## src/rtl/seg_pkg.sv

```systemverilog
// Shared seven-segment definitions: digit count, hex segment table, scan FSM states.
package seg_pkg;

    localparam int unsigned NUM_DIGITS = 6;

    // Scan decoder frame states.
    typedef enum logic [1:0] {
        IDLE,
        COLLECT,
        EMIT
    } seg_state_e;

    // Active-high g..a patterns; index is the hex value shown.
    localparam logic [15:0][6:0] SEG_HEX_TABLE = {
        7'h71, 7'h79, 7'h5E, 7'h39, 7'h7C, 7'h77, 7'h6F, 7'h7F,
        7'h07, 7'h7D, 7'h6D, 7'h66, 7'h4F, 7'h5B, 7'h06, 7'h3F
    };

endpackage

```

## src/rtl/seg_pattern_decode.sv

```systemverilog
// Combinational lookup of a 7-bit active-high segment pattern into a hex nibble.
module seg_pattern_decode
    import seg_pkg::*;
(
    input  logic [6:0] pattern,
    output logic [3:0] nibble,
    output logic       match
);

    // Linear search of the hex table; a blank pattern never matches.
    always_comb begin
        nibble = 4'h0;
        match  = 1'b0;
        for (int i = 0; i < 16; i++) begin
            if (!match && pattern == SEG_HEX_TABLE[i]) begin
                nibble = 4'(i);
                match  = 1'b1;
            end
        end
    end

endmodule

```

## src/rtl/seg_scan_decoder.sv

```systemverilog
// Recovers the displayed hex digits from a multiplexed active-low 6-digit LED scan.
module seg_scan_decoder
    import seg_pkg::*;
#(
    parameter int unsigned STABLE_CYCLES = 8,
    parameter int unsigned FRAME_TIMEOUT = 1_000_000
) (
    input  logic        sys_clk,
    input  logic        sys_rst,
    input  logic [5:0]  seg_sel,
    input  logic [7:0]  seg_led,
    output logic [23:0] digit_val,
    output logic [5:0]  dp_val,
    output logic [5:0]  seg_err,
    output logic        frame_valid,
    output logic        timeout
);

    localparam int unsigned TW = $clog2(FRAME_TIMEOUT + 1);

    logic [5:0]  sel_q;
    logic [7:0]  led_q;
    logic [13:0] prev_q;
    logic [7:0]  run_q, run_d;
    logic [5:0]  sel_oh;
    logic        same, sample;
    logic [3:0]  nibble;
    logic        match;

    logic [TW-1:0] to_cnt_q, to_cnt_d;
    logic          to_hit, timeout_d;

    seg_state_e state_q, state_d;
    logic [5:0] mask_q, mask_d;
    logic       emit;

    logic [23:0] sh_val_q;
    logic [5:0]  sh_dp_q, sh_err_q;

    assign sel_oh = ~sel_q;
    assign same   = ({sel_q, led_q} == prev_q);
    // Run length reaches STABLE_CYCLES this cycle; saturation keeps it from re-firing.
    assign sample = same && (run_q == 8'(STABLE_CYCLES - 1)) && $onehot(sel_oh);
    assign run_d  = !same ? 8'd1 : ((run_q == 8'hFF) ? run_q : run_q + 8'd1);
    assign to_hit = !sample && (to_cnt_q == TW'(FRAME_TIMEOUT - 1));

    seg_pattern_decode u_decode (
        .pattern (~led_q[6:0]),
        .nibble  (nibble),
        .match   (match)
    );

    // Input registers and stability run counter.
    always_ff @(posedge sys_clk) begin
        if (sys_rst) begin
            sel_q  <= '0;
            led_q  <= '0;
            prev_q <= '0;
            run_q  <= '0;
        end else begin
            sel_q  <= seg_sel;
            led_q  <= seg_led;
            prev_q <= {sel_q, led_q};
            run_q  <= run_d;
        end
    end

    // Shadow capture of the sampled digit.
    always_ff @(posedge sys_clk) begin
        if (sys_rst) begin
            sh_val_q <= '0;
            sh_dp_q  <= '0;
            sh_err_q <= '0;
        end else begin
            for (int i = 0; i < NUM_DIGITS; i++) begin
                if (sample && sel_oh[i]) begin
                    sh_val_q[4*i +: 4] <= match ? nibble : 4'h0;
                    sh_dp_q[i]         <= ~led_q[7];
                    sh_err_q[i]        <= ~match;
                end
            end
        end
    end

    // Timeout counter: cycles since the last sample, saturating at FRAME_TIMEOUT.
    always_comb begin
        to_cnt_d  = to_cnt_q;
        timeout_d = timeout;
        if (sample) begin
            to_cnt_d  = TW'(1);
            timeout_d = 1'b0;
        end else begin
            if (to_cnt_q != TW'(FRAME_TIMEOUT)) begin
                to_cnt_d = to_cnt_q + TW'(1);
            end
            if (to_hit) begin
                timeout_d = 1'b1;
            end
        end
    end

    // Frame FSM next-state and collected-mask logic.
    always_comb begin
        state_d = state_q;
        mask_d  = mask_q;
        emit    = 1'b0;
        unique case (state_q)
            IDLE: begin
                if (sample) begin
                    state_d = COLLECT;
                    mask_d  = mask_q | sel_oh;
                end
            end
            COLLECT: begin
                if (sample) begin
                    mask_d = mask_q | sel_oh;
                end
                if (mask_d == 6'h3F) begin
                    state_d = EMIT;
                end
            end
            EMIT: begin
                emit    = 1'b1;
                // A sample landing here starts the next frame.
                mask_d  = sample ? sel_oh : 6'h00;
                state_d = COLLECT;
            end
            default: begin
                state_d = IDLE;
                mask_d  = 6'h00;
            end
        endcase
        if (to_hit) begin
            state_d = IDLE;
            mask_d  = 6'h00;
            emit    = 1'b0;
        end
    end

    // State, timeout and output registers.
    always_ff @(posedge sys_clk) begin
        if (sys_rst) begin
            state_q     <= IDLE;
            mask_q      <= '0;
            to_cnt_q    <= '0;
            timeout     <= 1'b0;
            digit_val   <= '0;
            dp_val      <= '0;
            seg_err     <= 6'h3F;
            frame_valid <= 1'b0;
        end else begin
            state_q     <= state_d;
            mask_q      <= mask_d;
            to_cnt_q    <= to_cnt_d;
            timeout     <= timeout_d;
            frame_valid <= emit;
            if (emit) begin
                digit_val <= sh_val_q;
                dp_val    <= sh_dp_q;
                seg_err   <= sh_err_q;
            end
        end
    end

endmodule

```

## config.mk

```make
export PLATFORM = ihp-sg13g2
export DESIGN_NAME = seg_scan_decoder
export DESIGN_NICKNAME = d
export VERILOG_FILES = /design/src/rtl/seg_pkg.sv /design/src/rtl/seg_pattern_decode.sv /design/src/rtl/seg_scan_decoder.sv
export SDC_FILE = /design/constraint.sdc
export NUM_CORES = 1
export LEC_CHECK = 0
export BUFFER_PORTS_ARGS = -buffer_cell sg13g2_buf_2
export CAP_MARGIN = 20
export CORE_AREA = 24 24 214 217
export CTS_CLUSTER_DIAMETER = 30
export DETAILED_ROUTE_END_ITERATION = 10
export DIE_AREA = 0 0 238 241
export GPL_TIMING_DRIVEN = 0
export SLEW_MARGIN = 30
export SYNTH_ARGS = -nofsm -noshare
export SYNTH_HDL_FRONTEND = slang
export SYNTH_HIERARCHICAL = 1
export SYNTH_SLANG_ARGS = --single-unit
```

## constraint.sdc

```tcl
create_clock -name sys_clk -period 4.1 [get_ports sys_clk]
set_input_delay 0.41 -clock sys_clk [delete_from_list [all_inputs] [get_ports sys_clk]]
set_output_delay 0.41 -clock sys_clk [all_outputs]
set_load 0.01 [all_outputs]
```

==> flow_metrics.tcl, run 1 <==
set metrics [dict create \
    synth-main-ff-cell "dfrbpq_1" \
    io_buffer_count 52 \
    vias 5166 \
    holdPathEnd "led_q[6]$_SDFF_PP0_" \
    drv_fanout 1 \
    vias_per_cell 5.29 \
    place_inst 917 \
    cp.required_ps 4330 \
    critPathMaxFanout 8 \
    start_util_pct 34.6 \
    n_antenna_cell 0 \
    leakage_uw 1.35 \
    netlist_top_cells_area "dfrbpq_1, a21oi_2, nor2_1" \
    drt_iter0_markers 229 \
    setup_tns_ps 0 \
    p_per_area_nw_per_um2 229 \
    clk_latency_ps 370 \
    total_power_uw 3590 \
    drive_gt1_share_pct 20.3 \
    core_um2 35800 \
    rsz0062_at_grt "false" \
    max_stage_delay_ps 410 \
    grt_max_degree 17 \
    fin_crit_sh_pct 67.7 \
    setup_viol 0 \
    synthesis.area_um2 12400 \
    tritoncts "built" \
    antenna_found_initial 0 \
    syn_area_per_cell_um2 17.8 \
    path_cells "buf_2 > xnor2_1 > nand4_1 > nor4_1 > buf_2 > buf_1 > nand4_1 > a21oi_2 > buf_8 > buf_1 > buf_16 > buf_1 > nand2_2 > a21oi_2" \
    die_area_um2 57400 \
    end_kind "register" \
    nNetsFinal 985 \
    drc 0 \
    synth.largest_area_cell "dfrbpq_1" \
    violations "fanout limit" \
    cpMostUsedCell "buf_1" \
    cts_buffers 49 \
    placed_area_um2 14100 \
    finalMaxSlewViolations 0 \
    cts.sinks 138 \
    ys_types 35 \
    cts_max_path_buffers 3 \
    rows 50 \
    hpwl_mm 16.3 \
    fp.dieW_um 238 \
    cts-resized-gates 0 \
    totalWireLength_mm 21.8 \
    grt-ovfl-total 0 \
    cts-htree-levels 5 \
    stdcell_count 977 \
    area_growth_pct 26.4 \
    max_freq_ghz 0.360 \
    path_buf_inv 7 \
    place_congestion 0.490 \
    finClkSkew_ps 7.24 \
    fp.dieH_um 241 \
    io-pin-count 54 \
    crit_family "buffers and inverters" \
    relSlewSlack_pct 75.9 \
    r2r_slack_ps 1320 \
    max_cap_violations 0 \
    wl_per_cell_um 22.3 \
    yosysTopAreaCellShare_pct 54.6 \
    hold_violations 0 \
    cp-start-kind "register" \
    critical_path_class "reg -> reg" \
    worstPathArrival_ps 3010 \
    ir_drop_mv 2.88 \
    ys_warn_count 4 \
    postSynthCellCount 695 \
    clk_transition_reported_paths_ps 20 \
    nWellTaps 0 \
    final_design_area_no_fill_um2 15700 \
    grt_pass1_wl_mm 34.8 \
    ys_ff_latch 138 \
    root_buffer "buf_8" \
    r2r_cells 14 \
    grt_pass1_vias 5501 \
    r2r_start "sel_q[5]$_SDFF_PP0_" \
    holdPathStages 2 \
    hold_path_class "in -> reg" \
    first_pass_iters 4 \
    ant_nets 0 \
    period_needed_ps 2780 \
    worst_pin_slew_ps 604 \
    worst_hold_startpoint "seg_led[6]" \
    grt.total_usage_pct 5.17 \
    postCtsSetupBuffers 0 \
    outcome "finished with violations" \
    hold_buffers 0 \
    synth_sequential_area_ratio_pct 54.6 \
    r2r_end "dp_val[2]$_SDFFE_PP0P_" \
    crit_slowest_cell "buf_1" \
]
[flip-flops by register name, indices dropped and copies added, names as in the netlist]
| name | count |
|---|---|
| led_q | 8 |
| timeout | 1 |
| frame_valid | 1 |
| sh_err_q | 6 |
| sh_dp_q | 6 |
| mask_q | 6 |
| seg_err | 6 |
| digit_val | 24 |
| prev_q | 14 |
| sel_q | 6 |
| state_q | 2 |
| to_cnt_q | 20 |
| run_q | 8 |
| sh_val_q | 24 |
| dp_val | 6 |
[metal layers]
| layer | routed length (um) | GRT usage, % |
|---|---|---|
| Metal2 | 11200 | 12.3 |
| Metal3 | 10200 | 8.72 |
| Metal4 | 398 | 0.0454 |
| Metal5 | 5 | 0 |
[per-stage QoR]
step / utilization [%] / hold slack (ps) / setup WS (ps)
3_3_place_gp: 38.6 / 280 / 2160
4_1_cts: 43.7 / 176 / 1300
2_1_floorplan: - / 272 / 2450
3_5_place_dp: 39.3 / 285 / 1310
6_report: 43.7 / 195 / 1320
5_1_grt: 43.7 / 168 / 1090
[cell usage in the layout (no fill, tap or decap), types with 36 or more instances in the layout]
cell type	Yosys	layout
buf_1	33	67
buf_8	3	36
dfrbpq_1	138	138
a21oi_2	37	37
nand2b_1	44	44
buf_2	14	66
tiehi	1	138
inv_1	26	36
a21oi_1	43	43
nand2_1	55	55
nor2_1	67	67
[how the worst max path moves through the flow]
stage	cells past startpoint	from	endpoint	slack [ps]
6_report	14	sel_q[5]$_SDFF_PP0_	dp_val[2]$_SDFFE_PP0P_	1320
5_1_grt	14	sel_q[5]$_SDFF_PP0_	dp_val[3]$_SDFFE_PP0P_	1090
4_1_cts	14	sel_q[2]$_SDFF_PP0_	dp_val[3]$_SDFFE_PP0P_	1300
3_5_place_dp	14	sel_q[2]$_SDFF_PP0_	dp_val[3]$_SDFFE_PP0P_	1310
3_3_place_gp	11	sel_q[5]$_SDFF_PP0_	digit_val[3]$_SDFFE_PP0P_	2160
2_1_floorplan	11	to_cnt_q[1]$_SDFFE_PP0P_	to_cnt_q[19]$_SDFFE_PP0P_	2450
[cells by family after synthesis]
group,synth area share (%)
and+or+nand+nor,24.1
xor gates and xnor gates,4.10
DFF,54.6
muxes,0.733
other,0.0586
buffers and inverters,6.99
AOI/OAI and AO/OA,9.46
[power breakdown]
| group | switching, uW | internal (uW) | total, uW |
|---|---|---|---|
| Clock | 486 | 1160 | 1650 |
| Sequential | 5.14 | 1830 | 1840 |
| Combinational | 68.1 | 34.3 | 102 |
| Total | 559 | 3030 | 3590 |
[area by class of cell]
| cell class | count | area [um2] |
|---|---|---|
| plain buffers | 57 | 724 |
| clock buffers | 49 | 1500 |
| clock inverters | 10 | 54.4 |
| fillers | 2197 | 20200 |
| inverters | 26 | 142 |
| multi-input cells | 473 | 4750 |
| flip-flops and latches | 138 | 6760 |
| tie cells | 138 | 1000 |
| repair buffers | 86 | 719 |
[synthesized netlist by cell type (13+ instances only)]
cell type	instances
a21oi_1	43
a21oi_2	37
and2_1	19
buf_1	33
buf_2	14
dfrbpq_1	138
inv_1	26
nand2_1	55
nand2_2	31
nand2b_1	44
nand3_1	15
nand4_1	13
nor2_1	67
nor2b_1	25
nor3_1	22
o21ai_1	17
xnor2_1	24
Power figures use the tool's default switching activity.
==> inputs of run 2 (changes only) <==
==> constraint.sdc (replaced) <==
create_clock -name sys_clk -period 2.8 [get_ports sys_clk]
set_input_delay 0.28 -clock sys_clk [delete_from_list [all_inputs] [get_ports sys_clk]]
set_output_delay 0.28 -clock sys_clk [all_outputs]
set_load 0.01 [all_outputs]
==> run 2 against run 1 <==
Against the previous run:
- the flow still finishes with violations (fanout limit)
- design area hardly changed
- power is 46% higher
- register-to-register slack worse by 1100 ps
- sequential share of layout area hardly changed
- via count hardly changed
- critical path depth stayed put
- sequential cell count stayed put
- maximum frequency is 8.3% higher
==> flow_metrics.tcl, run 2 (synthesis results as in run 1) <==
set metrics [dict create \
    outcome "finished with violations" \
    violations "fanout limit" \
    cts_buffers 49 \
    relSlewSlack_pct 75.9 \
    hold_buffers 0 \
    internal-power_uw 4430 \
    grt-ovfl-total 0 \
    metal3WireLength_mm 10.2 \
    hold_violations 0 \
    fp.dieH_um 241 \
    worstPathArrival_ps 2800 \
    clk_transition_reported_paths_ps 20 \
    worst_pin_slew_ps 604 \
    total_power_uw 5250 \
    rsz0062_at_grt "false" \
    core_um2 35800 \
    grt_max_degree 17 \
    area_growth_pct 26.4 \
    cp.required_ps 3030 \
    reg.largest.list "digit_val (24), sh_val_q (24), to_cnt_q (20)" \
    timing.hold.ws_ps 65.2 \
    hold_path_class "in -> reg" \
    io_buffer_count 52 \
    ant_nets 0 \
    pwr-share-comb_pct 2.9 \
    fp.dieW_um 238 \
    place_congestion 0.490 \
    grt_pass1_vias 5501 \
    start_util_pct 34.6 \
    clk_latency_ps 370 \
    cp-start-kind "register" \
    p_per_area_nw_per_um2 335 \
    antenna_found_initial 0 \
    period_needed_ps 2560 \
    cts_max_path_buffers 3 \
    finClkSkew_ps 7.24 \
    cts.sinks 138 \
    fin_crit_sh_pct 91.6 \
    rows 50 \
    root_buffer "buf_8" \
    drive_gt1_share_pct 20.4 \
    p_seq_share_pct 51.2 \
    die_area_um2 57400 \
    drt_iter0_markers 233 \
    tritoncts "built" \
    setup_viol 0 \
    nWellTaps 0 \
    ir_drop_mv 4.22 \
    power.switching_uw 818 \
    hpwl_mm 16.3 \
    vias 5162 \
    drc 0 \
    finalMaxSlewViolations 0 \
    totalWireLength_mm 21.8 \
    layout_common_cells "dfrbpq_1, tiehi, buf_2, nor2_1, buf_1" \
    max_freq_ghz 0.390 \
    critPathMaxFanout 8 \
    cts-htree-levels 5 \
    clkPwrFrac_pct 46.0 \
    grt_pass1_wl_mm 34.8 \
    vias_per_cell 5.28 \
    setup_tns_ps 0 \
    n_antenna_cell 0 \
    metal2Wirelength_mm 11.3 \
    end_kind "register" \
    io-pin-count 54 \
    grt.total_usage_pct 5.17 \
    wl_per_cell_um 22.3 \
    critical_path_class "reg -> reg" \
    swShare_pct 15.6 \
    leakage_uw 1.35 \
    max_cap_violations 0 \
    nNetsFinal 985 \
    drv_fanout 1 \
    wl_metal4_um 398 \
    first_pass_iters 4 \
]
==> run 2: metal layers <==
| metal | GRT usage (%) | up-vias | share of wire (%) |
|---|---|---|---|
| Metal1 | - | 2823 | - |
| Metal2 | 12.3 | 2266 | 52 |
| Metal3 | 8.72 | 71 | 47 |
| Metal4 | 0.0454 | 2 | 1.8 |
| Metal5 | 0 | - | 0.023 |
==> run 2: through the flow <==
| stage | utilization [%] | instance area (um2) | setup WS (ps) | instances |
|---|---|---|---|---|
| 2_1_floorplan | - | 13400 | 1150 | 832 |
| 3_3_place_gp | 38.6 | 13800 | 863 | 884 |
| 3_5_place_dp | 39.3 | 14100 | 12.4 | 917 |
| 4_1_cts | 43.7 | 15600 | 216 | 976 |
| 5_1_grt | 43.7 | 15700 | 15.1 | 977 |
| 6_report | 43.7 | 15700 | 236 | 977 |
==> run 2: path summary, 6_finish.rpt <==
kind                                          startpoint                         to  slack (ps)  depth (start not counted)
worst max-delay path                 sel_q[5]$_SDFF_PP0_     dp_val[2]$_SDFFE_PP0P_         240                         14
worst min-delay path                          seg_led[6]        led_q[6]$_SDFF_PP0_          70                          2
worst max register to register       sel_q[5]$_SDFF_PP0_     dp_val[2]$_SDFFE_PP0P_         240                         14
worst min register to register  sh_val_q[5]$_SDFFE_PP0P_  digit_val[5]$_SDFFE_PP0P_         290                          2
==> run 2: power groups by stage <==
stage	clock, uW	sequential [uW]	combinational [uW]
after floorplan	0	2710	104
after global placement	0	2710	137
after detailed placement	0	2710	147
after CTS	2450	2690	148
after global routing	2540	2690	171
final	2410	2690	150
==> run 2: final cells by class <==
| cell class | instances | area, um2 |
|---|---|---|
| fill | 2196 | 20200 |
| sequential | 138 | 6760 |
| multi-input combinational | 473 | 4750 |
| clock buffer | 49 | 1500 |
| tie | 138 | 1000 |
| buffer | 57 | 724 |
| timing repair buffer | 86 | 720 |
| inverter | 26 | 142 |
| clock inverter | 10 | 54.4 |
==> run 2: worst max-delay path, cell delays in order, from the launching register on <==
cell and delay [ps]:
dfrbpq_1 170, buf_2 130, xnor2_1 110, nand4_1 120
nor4_1 200, buf_2 140, buf_1 170, nand4_1 330
a21oi_2 150, buf_8 110, buf_2 240, buf_16 140
buf_1 240, nand2_2 100, a21oi_2 70
==> run 2: repair_timing <==
item / 4_1_cts / 5_1_grt
gates resized for setup: 1 / 0
setup endpoints to repair: 2 / 0
setup buffers: 0 / 0
==> inputs of run 3 (changes only) <==
--- a/config.mk
+++ b/config.mk
@@ -12,6 +12,7 @@
 export DETAILED_ROUTE_END_ITERATION = 10
 export DIE_AREA = 0 0 238 241
 export GPL_TIMING_DRIVEN = 0
+export MAX_ROUTING_LAYER = Metal4
 export SLEW_MARGIN = 30
 export SYNTH_ARGS = -nofsm -noshare
 export SYNTH_HDL_FRONTEND = slang
==> run 3 against run 2 <==
Against the previous run:
- the run still ends with fanout limit unresolved
- wire length is 0.22% lower
- critical path depth is the same
- first-iteration DRC count shrank 6.9%
- non-clock buffer count unchanged
- die area did not move
- power about the same
- final cell count unchanged
- sequential power about the same
- setup slack improved by 23 ps
- largest cell class unchanged
==> flow_metrics.tcl, run 3 (synthesis results as in run 1) <==
set metrics [dict create \
    nNetsFinal 985 \
    cts_max_path_buffers 3 \
    max_stage_delay_ps 330 \
    violations "fanout limit" \
    n_antenna_cell 0 \
    core_um2 35800 \
    grt_max_degree 17 \
    holdPathStages 2 \
    drv_fanout 1 \
    hold_path_class "in -> reg" \
    start_util_pct 34.6 \
    reg.largest.list "digit_val (24), sh_val_q (24), to_cnt_q (20)" \
    hold_violations 0 \
    layout_common_cells "dfrbpq_1, tiehi, buf_2, nor2_1, buf_1" \
    ir_drop_mv 4.23 \
    path_buf_inv 7 \
    power.switching_uw 821 \
    place_ws_ps 12.4 \
    final_util_pct 43.7 \
    grt_pass1_vias 5550 \
    worstPathArrival_ps 2780 \
    fp.dieW_um 238 \
    relSlewSlack_pct 78.8 \
    postCtsSetupBuffers 0 \
    nWellTaps 0 \
    cts-htree-levels 5 \
    fillCellCount 2196 \
    setup_viol 0 \
    hold_buffers 0 \
    end_kind "register" \
    total_power_uw 5260 \
    drive_gt1_share_pct 20.4 \
    cts_buffers 49 \
    rows 50 \
    drc 0 \
    ant_nets 0 \
    clkPwrFrac_pct 46.0 \
    critical_path_class "reg -> reg" \
    hpwl_mm 16.3 \
    setup_tns_ps 0 \
    cp.required_ps 3040 \
    cts.sinks 138 \
    setup_slack_ps 258 \
    die_area_um2 57400 \
    area_growth_pct 26.4 \
    max_freq_ghz 0.393 \
    crit_slowest_cell "nand4_1" \
    r2r_end "digit_val[4]$_SDFFE_PP0P_" \
    grt_pass1_wl_mm 34.9 \
    grt-ovfl-total 0 \
    io-pin-count 54 \
    antenna_found_initial 0 \
    totalWireLength_mm 21.8 \
    internal-power_uw 4430 \
    p_seq_share_pct 51.2 \
    root_buffer "buf_8" \
    grt.total_usage_pct 7.17 \
    drt_iter0_markers 217 \
    cp-start-kind "register" \
    clk_latency_ps 370 \
    r2r_start "sel_q[5]$_SDFF_PP0_" \
    place_inst 917 \
    finClkSkew_ps 7.24 \
    fp.dieH_um 241 \
    place_congestion 0.603 \
    vias_per_cell 5.29 \
    leakage_uw 1.35 \
    worst-path-stages 14 \
    swShare_pct 15.6 \
    io_buffer_count 52 \
    outcome "finished with violations" \
    crit_family "buffers and inverters" \
    cts-resized-gates 1 \
    vias 5172 \
    pwr-share-comb_pct 2.8 \
    r2r_slack_ps 260 \
    p_per_area_nw_per_um2 336 \
    crit_path_end "digit_val[4]$_SDFFE_PP0P_" \
    fin_crit_sh_pct 90.8 \
    rsz0062_at_grt "false" \
    max_cap_violations 0 \
    first_pass_iters 4 \
    cpMostUsedCell "buf_2" \
    stdcell_count 977 \
    tritoncts "built" \
    critPathMaxFanout 8 \
    r2r_cells 14 \
    path_cells "buf_2 > xnor2_1 > nand4_1 > nor4_1 > buf_2 > buf_1 > nand4_1 > a21oi_2 > buf_8 > buf_2 > buf_16 > buf_1 > nand2_2 > a21oi_2" \
    cp-startpoint "sel_q[5]$_SDFF_PP0_" \
    wl_per_cell_um 22.3 \
    period_needed_ps 2540 \
    finalMaxSlewViolations 0 \
    clk_transition_reported_paths_ps 30 \
    worst_pin_slew_ps 533 \
]
[run 3: cell counts in the layout (fill, tap and decap cells not counted)]
No cell type changed its count.
[run 3: worst min path at each step]
stage,from,endpoint,slack [ps]
floorplan,led_q[6]$_SDFF_PP0_,prev_q[6]$_SDFF_PP0_,270
global placement,sh_val_q[5]$_SDFFE_PP0P_,digit_val[5]$_SDFFE_PP0P_,280
detailed placement,sh_val_q[5]$_SDFFE_PP0P_,digit_val[5]$_SDFFE_PP0P_,280
CTS,seg_led[6],led_q[6]$_SDFF_PP0_,50
global route,seg_sel[4],sel_q[4]$_SDFF_PP0_,40
finish,seg_led[5],led_q[5]$_SDFF_PP0_,60
[run 3: metal layers]
metal   global-route usage, %  vias to the layer above  routed length, um
Metal1                      -                     2817                  -
Metal2                   12.3                     2264              11000
Metal3                   8.69                       91              10200
Metal4                 0.0454                        0                619
Metal5                      -                        -                  0
[run 3: area by class of cell]
cell class	count	area, um2	share of cell area, %
Buffer	57	724	4.62
Clock buffer	49	1500	9.61
Clock inverter	10	54.4	0.348
Inverter	26	142	0.904
Multi-Input combinational cell	473	4750	30.3
Sequential cell	138	6760	43.2
Tie cell	138	1000	6.40
Timing Repair Buffer	86	720	4.60
[run 3: power by group through the flow]
stage	Combinational, uW	Sequential [uW]	Clock (uW)
3_3_place_gp	137	2710	0
5_1_grt	171	2690	2540
2_1_floorplan	104	2710	0
3_5_place_dp	147	2710	0
4_1_cts	148	2690	2450
6_report	150	2690	2420
[run 3: metrics by stage]
| step | area [um2] | hold slack, ps |
|---|---|---|
| 2_1_floorplan | 13400 | 272 |
| 3_3_place_gp | 13800 | 280 |
| 3_5_place_dp | 14100 | 285 |
| 4_1_cts | 15600 | 45.9 |
| 5_1_grt | 15700 | 37.0 |
| 6_report | 15700 | 64.3 |
